**config.mk**
```make
export PLATFORM = asap7
export DESIGN_NAME = four_way_rr_arbiter
export DESIGN_NICKNAME = d
export VERILOG_FILES = /design/src/rtl/arb_pkg.sv /design/src/rtl/rr_pick.sv /design/src/rtl/four_way_rr_arbiter.sv
export SDC_FILE = /design/constraint.sdc
export NUM_CORES = 1
export LEC_CHECK = 0
export BUFFER_PORTS_ARGS = -buffer_cell BUFx3_ASAP7_75t_R
export CAP_MARGIN = 10
export CORE_ASPECT_RATIO = 1.4
export CORE_MARGIN = 2
export CORE_UTILIZATION = 55
export CORNER = BC
export CTS_CLUSTER_SIZE = 14
export DETAILED_ROUTE_END_ITERATION = 16
export PLACE_DENSITY_LB_ADDON = 0.15
export SKIP_CTS_REPAIR_TIMING = 1
export SLEW_MARGIN = 20
export SYNTH_ARGS = -nofsm -noshare
export SYNTH_HDL_FRONTEND = slang
export SYNTH_HIERARCHICAL = 1
export SYNTH_MINIMUM_KEEP_SIZE = 0
export SYNTH_SLANG_ARGS = --single-unit
```
**constraint.sdc**
```tcl
# times in ps, capacitances in fF
create_clock -name clk -period 300 [get_ports clk]
set_input_delay 15 -clock clk [delete_from_list [all_inputs] [get_ports clk]]
set_output_delay 15 -clock clk [all_outputs]
set_load 10 [all_outputs]
```
**src/rtl/arb_pkg.sv**
```systemverilog
// Shared types and constants for the four-requester round-robin arbiter.
package arb_pkg;

    localparam int NREQ = 4;

    typedef logic [1:0] sel_t;

    typedef enum logic {
        IDLE,
        BUSY
    } arb_state_t;

endpackage

```
**src/rtl/rr_pick.sv**
```systemverilog
// Rotated-priority search: first set request starting one past the last grantee.
module rr_pick
    import arb_pkg::*;
(
    input  logic [NREQ-1:0] req,
    input  logic [1:0]      last,
    output logic [NREQ-1:0] onehot,
    output logic [1:0]      idx,
    output logic            any
);

    sel_t cand;
    logic found;

    always_comb begin
        onehot = '0;
        idx    = last;
        cand   = last;
        found  = 1'b0;
        // Offsets 1..NREQ wrap, so the last grantee is examined last.
        for (int k = 1; k <= NREQ; k++) begin
            cand = last + sel_t'(k);
            if (!found && req[cand]) begin
                found = 1'b1;
                idx   = cand;
            end
        end
        if (found) begin
            onehot[idx] = 1'b1;
        end
    end

    assign any = |req;

endmodule

```
**src/rtl/four_way_rr_arbiter.sv**
```systemverilog
// Round-robin arbiter driving the select of a shared 4:1 mux, with a bounded
// hold time and a one-cycle idle bubble after every release.
module four_way_rr_arbiter
    import arb_pkg::*;
#(
    parameter int MAX_HOLD = 8,
    parameter int HOLD_W   = $clog2(MAX_HOLD + 1)
) (
    input  logic            clk,
    input  logic            reset_n,
    input  logic [NREQ-1:0] req,
    output logic [NREQ-1:0] gnt,
    output logic [1:0]      sel,
    output logic            busy,
    output logic            timeout
);

    arb_state_t        state_p0, state_p1;
    logic [NREQ-1:0]   gnt_p0, gnt_p1;
    sel_t              sel_p0, sel_p1;
    sel_t              last_p0, last_p1;
    logic [HOLD_W-1:0] cnt_p0, cnt_p1;
    logic              timeout_p0, timeout_p1;

    logic [NREQ-1:0]   pick_onehot;
    sel_t              pick_idx;
    logic              pick_any;

    function automatic logic [HOLD_W-1:0] hold_inc(input logic [HOLD_W-1:0] c);
        return (c == HOLD_W'(MAX_HOLD)) ? c : c + HOLD_W'(1);
    endfunction

    rr_pick u_pick (
        .req    (req),
        .last   (last_p1),
        .onehot (pick_onehot),
        .idx    (pick_idx),
        .any    (pick_any)
    );

    // ---- stage p0: next-state decision ----
    always_comb begin
        state_p0   = state_p1;
        gnt_p0     = gnt_p1;
        sel_p0     = sel_p1;
        last_p0    = last_p1;
        cnt_p0     = cnt_p1;
        timeout_p0 = 1'b0;
        unique case (state_p1)
            IDLE: begin
                gnt_p0 = '0;
                if (pick_any) begin
                    state_p0 = BUSY;
                    gnt_p0   = pick_onehot;
                    sel_p0   = pick_idx;
                    cnt_p0   = HOLD_W'(1);
                end
            end
            BUSY: begin
                if (!req[sel_p1]) begin
                    // Voluntary release wins even when the hold limit is reached.
                    state_p0 = IDLE;
                    gnt_p0   = '0;
                    last_p0  = sel_p1;
                    cnt_p0   = '0;
                end else if (cnt_p1 < HOLD_W'(MAX_HOLD)) begin
                    cnt_p0 = hold_inc(cnt_p1);
                end else begin
                    state_p0   = IDLE;
                    gnt_p0     = '0;
                    last_p0    = sel_p1;
                    cnt_p0     = '0;
                    timeout_p0 = 1'b1;
                end
            end
            default: begin
                state_p0 = IDLE;
                gnt_p0   = '0;
                cnt_p0   = '0;
            end
        endcase
    end

    // ---- stage p1: registered state and outputs ----
    always_ff @(posedge clk or negedge reset_n) begin
        if (!reset_n) begin
            state_p1   <= IDLE;
            gnt_p1     <= '0;
            sel_p1     <= '0;
            last_p1    <= sel_t'(NREQ - 1);
            cnt_p1     <= '0;
            timeout_p1 <= 1'b0;
        end else begin
            state_p1   <= state_p0;
            gnt_p1     <= gnt_p0;
            sel_p1     <= sel_p0;
            last_p1    <= last_p0;
            cnt_p1     <= cnt_p0;
            timeout_p1 <= timeout_p0;
        end
    end

    always_comb begin
        gnt     = gnt_p1;
        sel     = sel_p1;
        busy    = |gnt_p1;
        timeout = timeout_p1;
    end

endmodule

```
==> run metrics, run 1 <==
synth-to-layout area growth=21.4%; routed length on M4=23 microns; fraction of registers with async set or reset after synthesis=100%; CTS tree=done; number of unique standard cell types used by synthesis=29; number of DRC markers after the initial detailed-route iteration=8; mean post-synth cell area=0.131 sq um; routed via count=978; critical path cell sequence=INVx1 > INVx3 > NAND2x1 > AO21x1 > OA211x2 > AO32x2; length of the first detailed-routing pass in iterations=2; final antenna diode count=0; total half-perimeter wirelength after legalization and detailed placement=185 microns; post-route cell area=between 15 and 20 sq um; RSZ-0062 raised after global routing=false; final critical path time including I/O delays and setup=roughly 170 ps; layout cell share with drive strength beyond 1=35.7%; total clock buffers created by CTS=3; highest clock rate=5730 MHz; reg2reg start=last_p1[1]; Chip Height=9.82 microns; M3 wire length=130 microns; starting utilization of the core area=between 60 and 70%; critical path start-end classification=flip-flop to flip-flop; count of input and output buffers=13; clk root buf=BUFx2_ASAP7_75t_R; clock transition at the registers of the reported paths=19 ps; type of the worst min-delay path=primary input to asynchronous set/reset pin; placeable core area=roughly 22 sq um; clk sink count=14; Routed M2 length=79 microns; Setup crit start kind=flip-flop; pwr/cell area=just under 30000 nW/um^2; critical path required time=roughly 320 ps; number of routed nets with antenna violations=0; Total Routing Usage GR=3.60%; NumNets Final=136; area post-placement=15.6 sq um; share of the cycle needed by the critical path after routing=58.1%; number of global-route vias before repair=between 900 and 1000; pin count of the biggest net entering global routing=15; #FFs+latches synth=14; category of cells accounting for the largest share of critical-path delay=compound AO/OA/AOI/OAI gates; actual transition at the worst max-transition pin=approximately 67 ps; total global routing overflow=0; Syn. warnings=33; total negative slack for setup checks=0 ps; number of levels the H-tree was split into=1; combined area of all synthesized cells=13.3 sq um; biggest fanout along the worst timing path=10; endpoints failing hold=0; worst path setup slack after routing=~130 ps; reported leakage power=between 7 and 8 nW; Slew Limit Fails=0; Critical-path top delay cell=DFFASRHQNx1_ASAP7_75t_R; instance count of the mapped netlist=102; DRC violations left=0; Placement Rows=20; Post-Route Utilization=72.9%; Routed wire per std cell=1.39 microns; Chip Width=8.16 microns; buffering stage count on the worst path with inverters included=2; worst setup path startpoint=last_p1[1]; signal arrival time at the worst endpoint=193 ps; setup violators final=0; max-capacitance violation count=0; Setup WS pre-CTS=131 ps; result of the run=finished, final reports clean; longest individual stage delay on the worst path=about 45 ps; buffers from clock root to sink, at most=2; sequential fraction of the synthesis area=39.9%; global-route wire length before repair=381 microns; Slew headroom=approximately four fifths; kind of end point of the critical path=flip-flop; I/O pin count=14; dominant register cell in the synthesized netlist=DFFASRHQNx1_ASAP7_75t_R; setup clock skew after layout=between 2 and 2.5 ps; worst-skew pair later-pin latency=31 ps; VDD IR-drop max=approximately 11 mV; post-DR vias/cell=about 5.8; area enclosed by the die boundary=80.1 sq um; gpl congestion=roughly 0.52; Routed Wire Length=about 240 microns
## worst register-to-register path, delay by kind of cell (launching register included)
| kind | cells | stage delay (ps) |
|---|---|---|
| AOI/OAI and AO/OA | 3 | 54 |
| buffers and inverters | 2 | 48 |
| DFF | 1 | 45 |
| and+or+nand+nor | 1 | 15 |
## cell type report
class / instances / area, sq um
fill: 127 / 6.01
timing repair buffer: 15 / 1.28
clock buffer: 4 / 0.394
multi-input combinational: 61 / 6.42
tie: 14 / 0.612
sequential: 14 / 5.31
tap: 40 / 1.17
inverter: 21 / 0.977
## where the power goes
part / total [mW] / switching, mW / internal [mW]
clock network: 0.0511 / 0.0227 / 0.0284
registers: 0.129 / 0.0292 / 0.0997
logic: 0.300 / 0.175 / 0.125
total: 0.480 / 0.227 / 0.253
## metal layers
| layer | vias to the layer above | global-route usage [%] | share of wire (%) |
|---|---|---|---|
| M6 | 0 | 0 | 0 |
| M4 | 8 | 1.62 | 9.8 |
| M3 | 58 | 8.07 | 55 |
| M1 | 387 | - | - |
| M7 | - | 0 | 0 |
| M2 | 525 | 6.74 | 34 |
| M5 | 0 | 0.905 | 0.85 |
## cells in the mapped netlist, types with 2 or more instances
cell | n | area share (%)
INVx1_ASAP7_75t_R | 18 | 5.9
DFFASRHQNx1_ASAP7_75t_R | 14 | 40
AND2x2_ASAP7_75t_R | 10 | 6.6
AO21x1_ASAP7_75t_R | 8 | 5.3
NOR2x1_ASAP7_75t_R | 5 | 3.3
OA21x2_ASAP7_75t_R | 5 | 3.8
AO32x1_ASAP7_75t_R | 4 | 3.5
AO32x2_ASAP7_75t_R | 4 | 3.9
NAND2x1_ASAP7_75t_R | 4 | 2.6
AO22x1_ASAP7_75t_R | 3 | 3.0
AOI21x1_ASAP7_75t_R | 3 | 2.6
OR3x1_ASAP7_75t_R | 3 | 2.0
AND4x1_ASAP7_75t_R | 2 | 1.5
BUFx6f_ASAP7_75t_R | 2 | 2.2
INVx2_ASAP7_75t_R | 2 | 0.88
OAI22x1_ASAP7_75t_R | 2 | 2.2
## layout by cell type, fill, tap and decap left out, types with 2 or more instances in the layout
cell type / instances
AO32x2_ASAP7_75t_R: 4
OR3x1_ASAP7_75t_R: 3
BUFx2_ASAP7_75t_R: 5
DFFASRHQNx1_ASAP7_75t_R: 14
OAI22x1_ASAP7_75t_R: 2
AND4x1_ASAP7_75t_R: 2
NOR2x1_ASAP7_75t_R: 5
AO32x1_ASAP7_75t_R: 4
AOI21x1_ASAP7_75t_R: 3
TIEHIx1_ASAP7_75t_R: 14
BUFx3_ASAP7_75t_R: 13
INVx1_ASAP7_75t_R: 18
AO21x1_ASAP7_75t_R: 8
INVx2_ASAP7_75t_R: 2
NAND2x1_ASAP7_75t_R: 4
OA21x2_ASAP7_75t_R: 5
AND2x2_ASAP7_75t_R: 10
AO22x1_ASAP7_75t_R: 3
## path summary, 6_finish.rpt
kind / to / slack [ps] / depth (start not counted)
setup / recovery: gnt[0] / 126 / 6
hold / removal: cnt_p1[2] / 9 / 3
setup reg to reg: gnt[0] / 126 / 6
hold reg to reg: last_p1[1] / 50 / 2
max in group asynchronous: last_p1[0] / 265 / 3
min in group clk: gnt[1] / 14 / 3
## sequential cells by signal, indices dropped and copies added, names as in the netlist
register / cells
cnt_p1: 4
timeout: 1
state_p1: 1
sel: 2
gnt: 4
last_p1: 2
## per-stage QoR
stage / hold WS (ps) / power (mW) / cells
final: 8.95 / 0.480 / 169
after global routing: 9.04 / 0.495 / 169
after CTS: -19.0 / 0.481 / 167
after detailed placement: 19.3 / 0.431 / 163
after global placement: 19.2 / 0.429 / 163
after floorplan: -10.8 / 0.402 / 115
## cell families after synthesis
kind of cell / share of synthesized area [%]
XOR/XNOR: 1.20
buffers and inverters: 11.6
other: 0.329
AND/OR/NAND/NOR: 17.3
AO/OA/AOI/OAI: 29.7
flip-flops: 39.9
No activity file was read; power rests on OpenSTA's default activity.
==> run 2: changes to the inputs <==
- CORE_UTILIZATION: 55 -> 51
- clock period: 300 -> 140 ps (I/O delays scaled with it)
==> run 2 against run 1 <==
Compared with the run above:
- the run now ends with negative hold slack, negative setup slack unresolved
- die area grew 4.3%
- sequential share of layout area shrank 4.5 points
- first-iteration DRC count grew 100%
- wire length grew 28%
- highest routed layer unchanged
==> run metrics, run 2 (synthesis gave the netlist of run 1 again) <==
clk sink count=14 (unchanged); number of routed nets with antenna violations=0 (unchanged); clk root buf=BUFx2_ASAP7_75t_R; area of the multi-input gates=6.68 sq um (+4.1%); total global routing overflow=0 (unchanged); Sequential cell area=5.31 sq um (unchanged); max-capacitance violation count=0 (unchanged); Worst Hold Margin=-0.655 ps (-9.60 ps); length of the first detailed-routing pass in iterations=2 (unchanged); Routed wire per std cell=1.55 microns (+12%); Chip Height=10.0 microns (+2.3%); Routed Wire Length=301 microns (+28%); gpl congestion=0.532 (+1.4%); number of global-route vias before repair=1023 (+13%); total half-perimeter wirelength after legalization and detailed placement=219 microns (+18%); total clock buffers created by CTS=3 (unchanged); post-DR vias/cell=5.84 (+0.92%); highest clock rate=6030 MHz (+5.2%); count of input and output buffers=13 (unchanged); pin count of the biggest net entering global routing=15 (unchanged); RSZ-0062 raised after global routing=true; R2R setup slack=-26 ps (-151 ps); Slew headroom=84.5% (+5.4 points); routed length on M4=30 microns (+30%); pwr/cell area=67800 nW/um^2 (+130%); DRC violations left=0 (unchanged); kind of end point of the critical path=flip-flop; critical path start-end classification=flip-flop to flip-flop; share of the cycle needed by the critical path after routing=118% (+60 points); clock transition at the registers of the reported paths=18 ps (about the same); M3 wire length=174 microns (+34%); most frequent cells in the layout=BUFx3_ASAP7_75t_R, INVx1_ASAP7_75t_R, DFFASRHQNx1_ASAP7_75t_R, TIEHIx1_ASAP7_75t_R, AND2x2_ASAP7_75t_R; violations in the final reports=negative hold slack, negative setup slack; Post-Route Utilization=78.4% (+5.5 points); Slew Limit Fails=0 (unchanged); actual transition at the worst max-transition pin=49.6 ps (-17.1 ps); NumNets Final=159 (+17%); biggest fanout along the worst timing path=6 (-4); layout cell share with drive strength beyond 1=47.4% (+12 points); buffers from clock root to sink, at most=2 (unchanged); number of DRC markers after the initial detailed-route iteration=16 (+8); VDD IR-drop max=28.6 mV (+170%); reported leakage power=9.44 nW (+29%); placeable core area=23.9 sq um (+7.8%); global-route wire length before repair=447 microns (+17%); setup violators final=14 (+14); routed via count=1133 (+16%); final critical path time including I/O delays and setup=166 ps (-8.55 ps); signal arrival time at the worst endpoint=186 ps (-7 ps); endpoint of the worst-slack reg-to-reg timing path=cnt_p1[2]; area enclosed by the die boundary=83.5 sq um (+4.3%); number of levels the H-tree was split into=1 (unchanged); worst setup path startpoint=sel[0]; I/O pin count=14 (unchanged); Routed M2 length=91 microns (+15%); critical path required time=160 ps (-159 ps); endpoints failing hold=1 (+1); synth-to-layout area growth=40.6%; Total Routing Usage GR=4.13% (+0.52 points); count of fill cells added during filler insertion=129 (+1.6%); type of the worst min-delay path=primary input to asynchronous set/reset pin; worst path setup slack after routing=-25.8 ps (-151 ps); longest individual stage delay on the worst path=54 ps (+10 ps); result of the run=finished, violations left; total negative slack for setup checks=-292 ps (-292 ps); reg2reg start=sel[0]; Placement Rows=21 (+5.0%); worst-skew pair later-pin latency=31 ps (about the same); setup clock skew after layout=2.06 ps (-0.0698 ps); Chip Width=8.32 microns (+2.0%); starting utilization of the core area=55.7% (-4.3 points); depth of the worst register-to-register path=5 (-1); Critical-path top delay cell=DFFASRHQNx1_ASAP7_75t_R; final antenna diode count=0 (unchanged); critical path cell sequence=AND2x2 > AO21x1 > AO22x2 > AND4x1 > AO221x1; Setup crit start kind=flip-flop; CTS tree=done; commonest non-fill, non-tap cell in the layout=BUFx3_ASAP7_75t_R
## run 2: cell types whose count changed in the layout (fill, tap and decap cells not counted)
cell,previous run,this run
AND2x2_ASAP7_75t_R,10,9
INVx3_ASAP7_75t_R,1,3
BUFx4f_ASAP7_75t_R,0,1
AND2x4_ASAP7_75t_R,0,1
NAND2x2_ASAP7_75t_R,0,1
AO22x2_ASAP7_75t_R,1,2
BUFx6f_ASAP7_75t_R,0,4
NAND2x1_ASAP7_75t_R,4,3
INVx1_ASAP7_75t_R,18,16
BUFx3_ASAP7_75t_R,13,30
## run 2: how the worst max path moves through the flow
| stage | to | slack [ps] | cells past startpoint |
|---|---|---|---|
| floorplan | last_p1[0] | -31 | 6 |
| global placement | last_p1[0] | -23 | 5 |
| detailed placement | last_p1[0] | -28 | 5 |
| CTS | cnt_p1[3] | -29 | 5 |
| global route | cnt_p1[2] | -31 | 5 |
| finish | cnt_p1[2] | -26 | 5 |
## run 2: cell type report
class | count | share of cell area [%]
Clock buffer | 4 | 2.10
Timing Repair Buffer | 37 | 18.5
Tie cell | 14 | 3.27
Inverter | 21 | 5.53
Sequential cell | 14 | 28.3
Multi-Input combinational cell | 62 | 35.7
Tap cell | 42 | 6.54
## run 2: metal layers
metal	share of wire [%]	global-route usage [%]	vias to the layer above
M1	-	-	436
M2	30	7.59	608
M3	58	9.23	79
M4	10	1.84	10
M5	1.7	1.24	0
M6	0	0	0
M7	0	0	-
## run 2: critical path: cells and delay by family, from the launching register on
family,cells,cell delay [ps]
and+or+nand+nor,2,44
DFF,1,54
AOI/OAI and AO/OA,3,55
## run 2: where the power goes
| part | leakage (nW) | switching (mW) | internal [mW] |
|---|---|---|---|
| clock | 0.283 | 0.0492 | 0.0609 |
| combinational | 7.63 | 0.448 | 0.441 |
| sequential | 1.53 | 0.0557 | 0.214 |
## run 2: through the flow
stage	hold slack [ps]	power (mW)	area, sq um	worst slack (ps)	std cells
after floorplan	-18.8	0.865	13.9	-31.1	115
after global placement	11.0	1.06	17.2	-23.5	182
after detailed placement	11.1	1.06	17.2	-27.5	182
after CTS	-27.4	1.17	17.6	-29.2	186
after global routing	0.629	1.31	18.7	-30.8	194
final	-0.655	1.27	18.7	-25.8	194
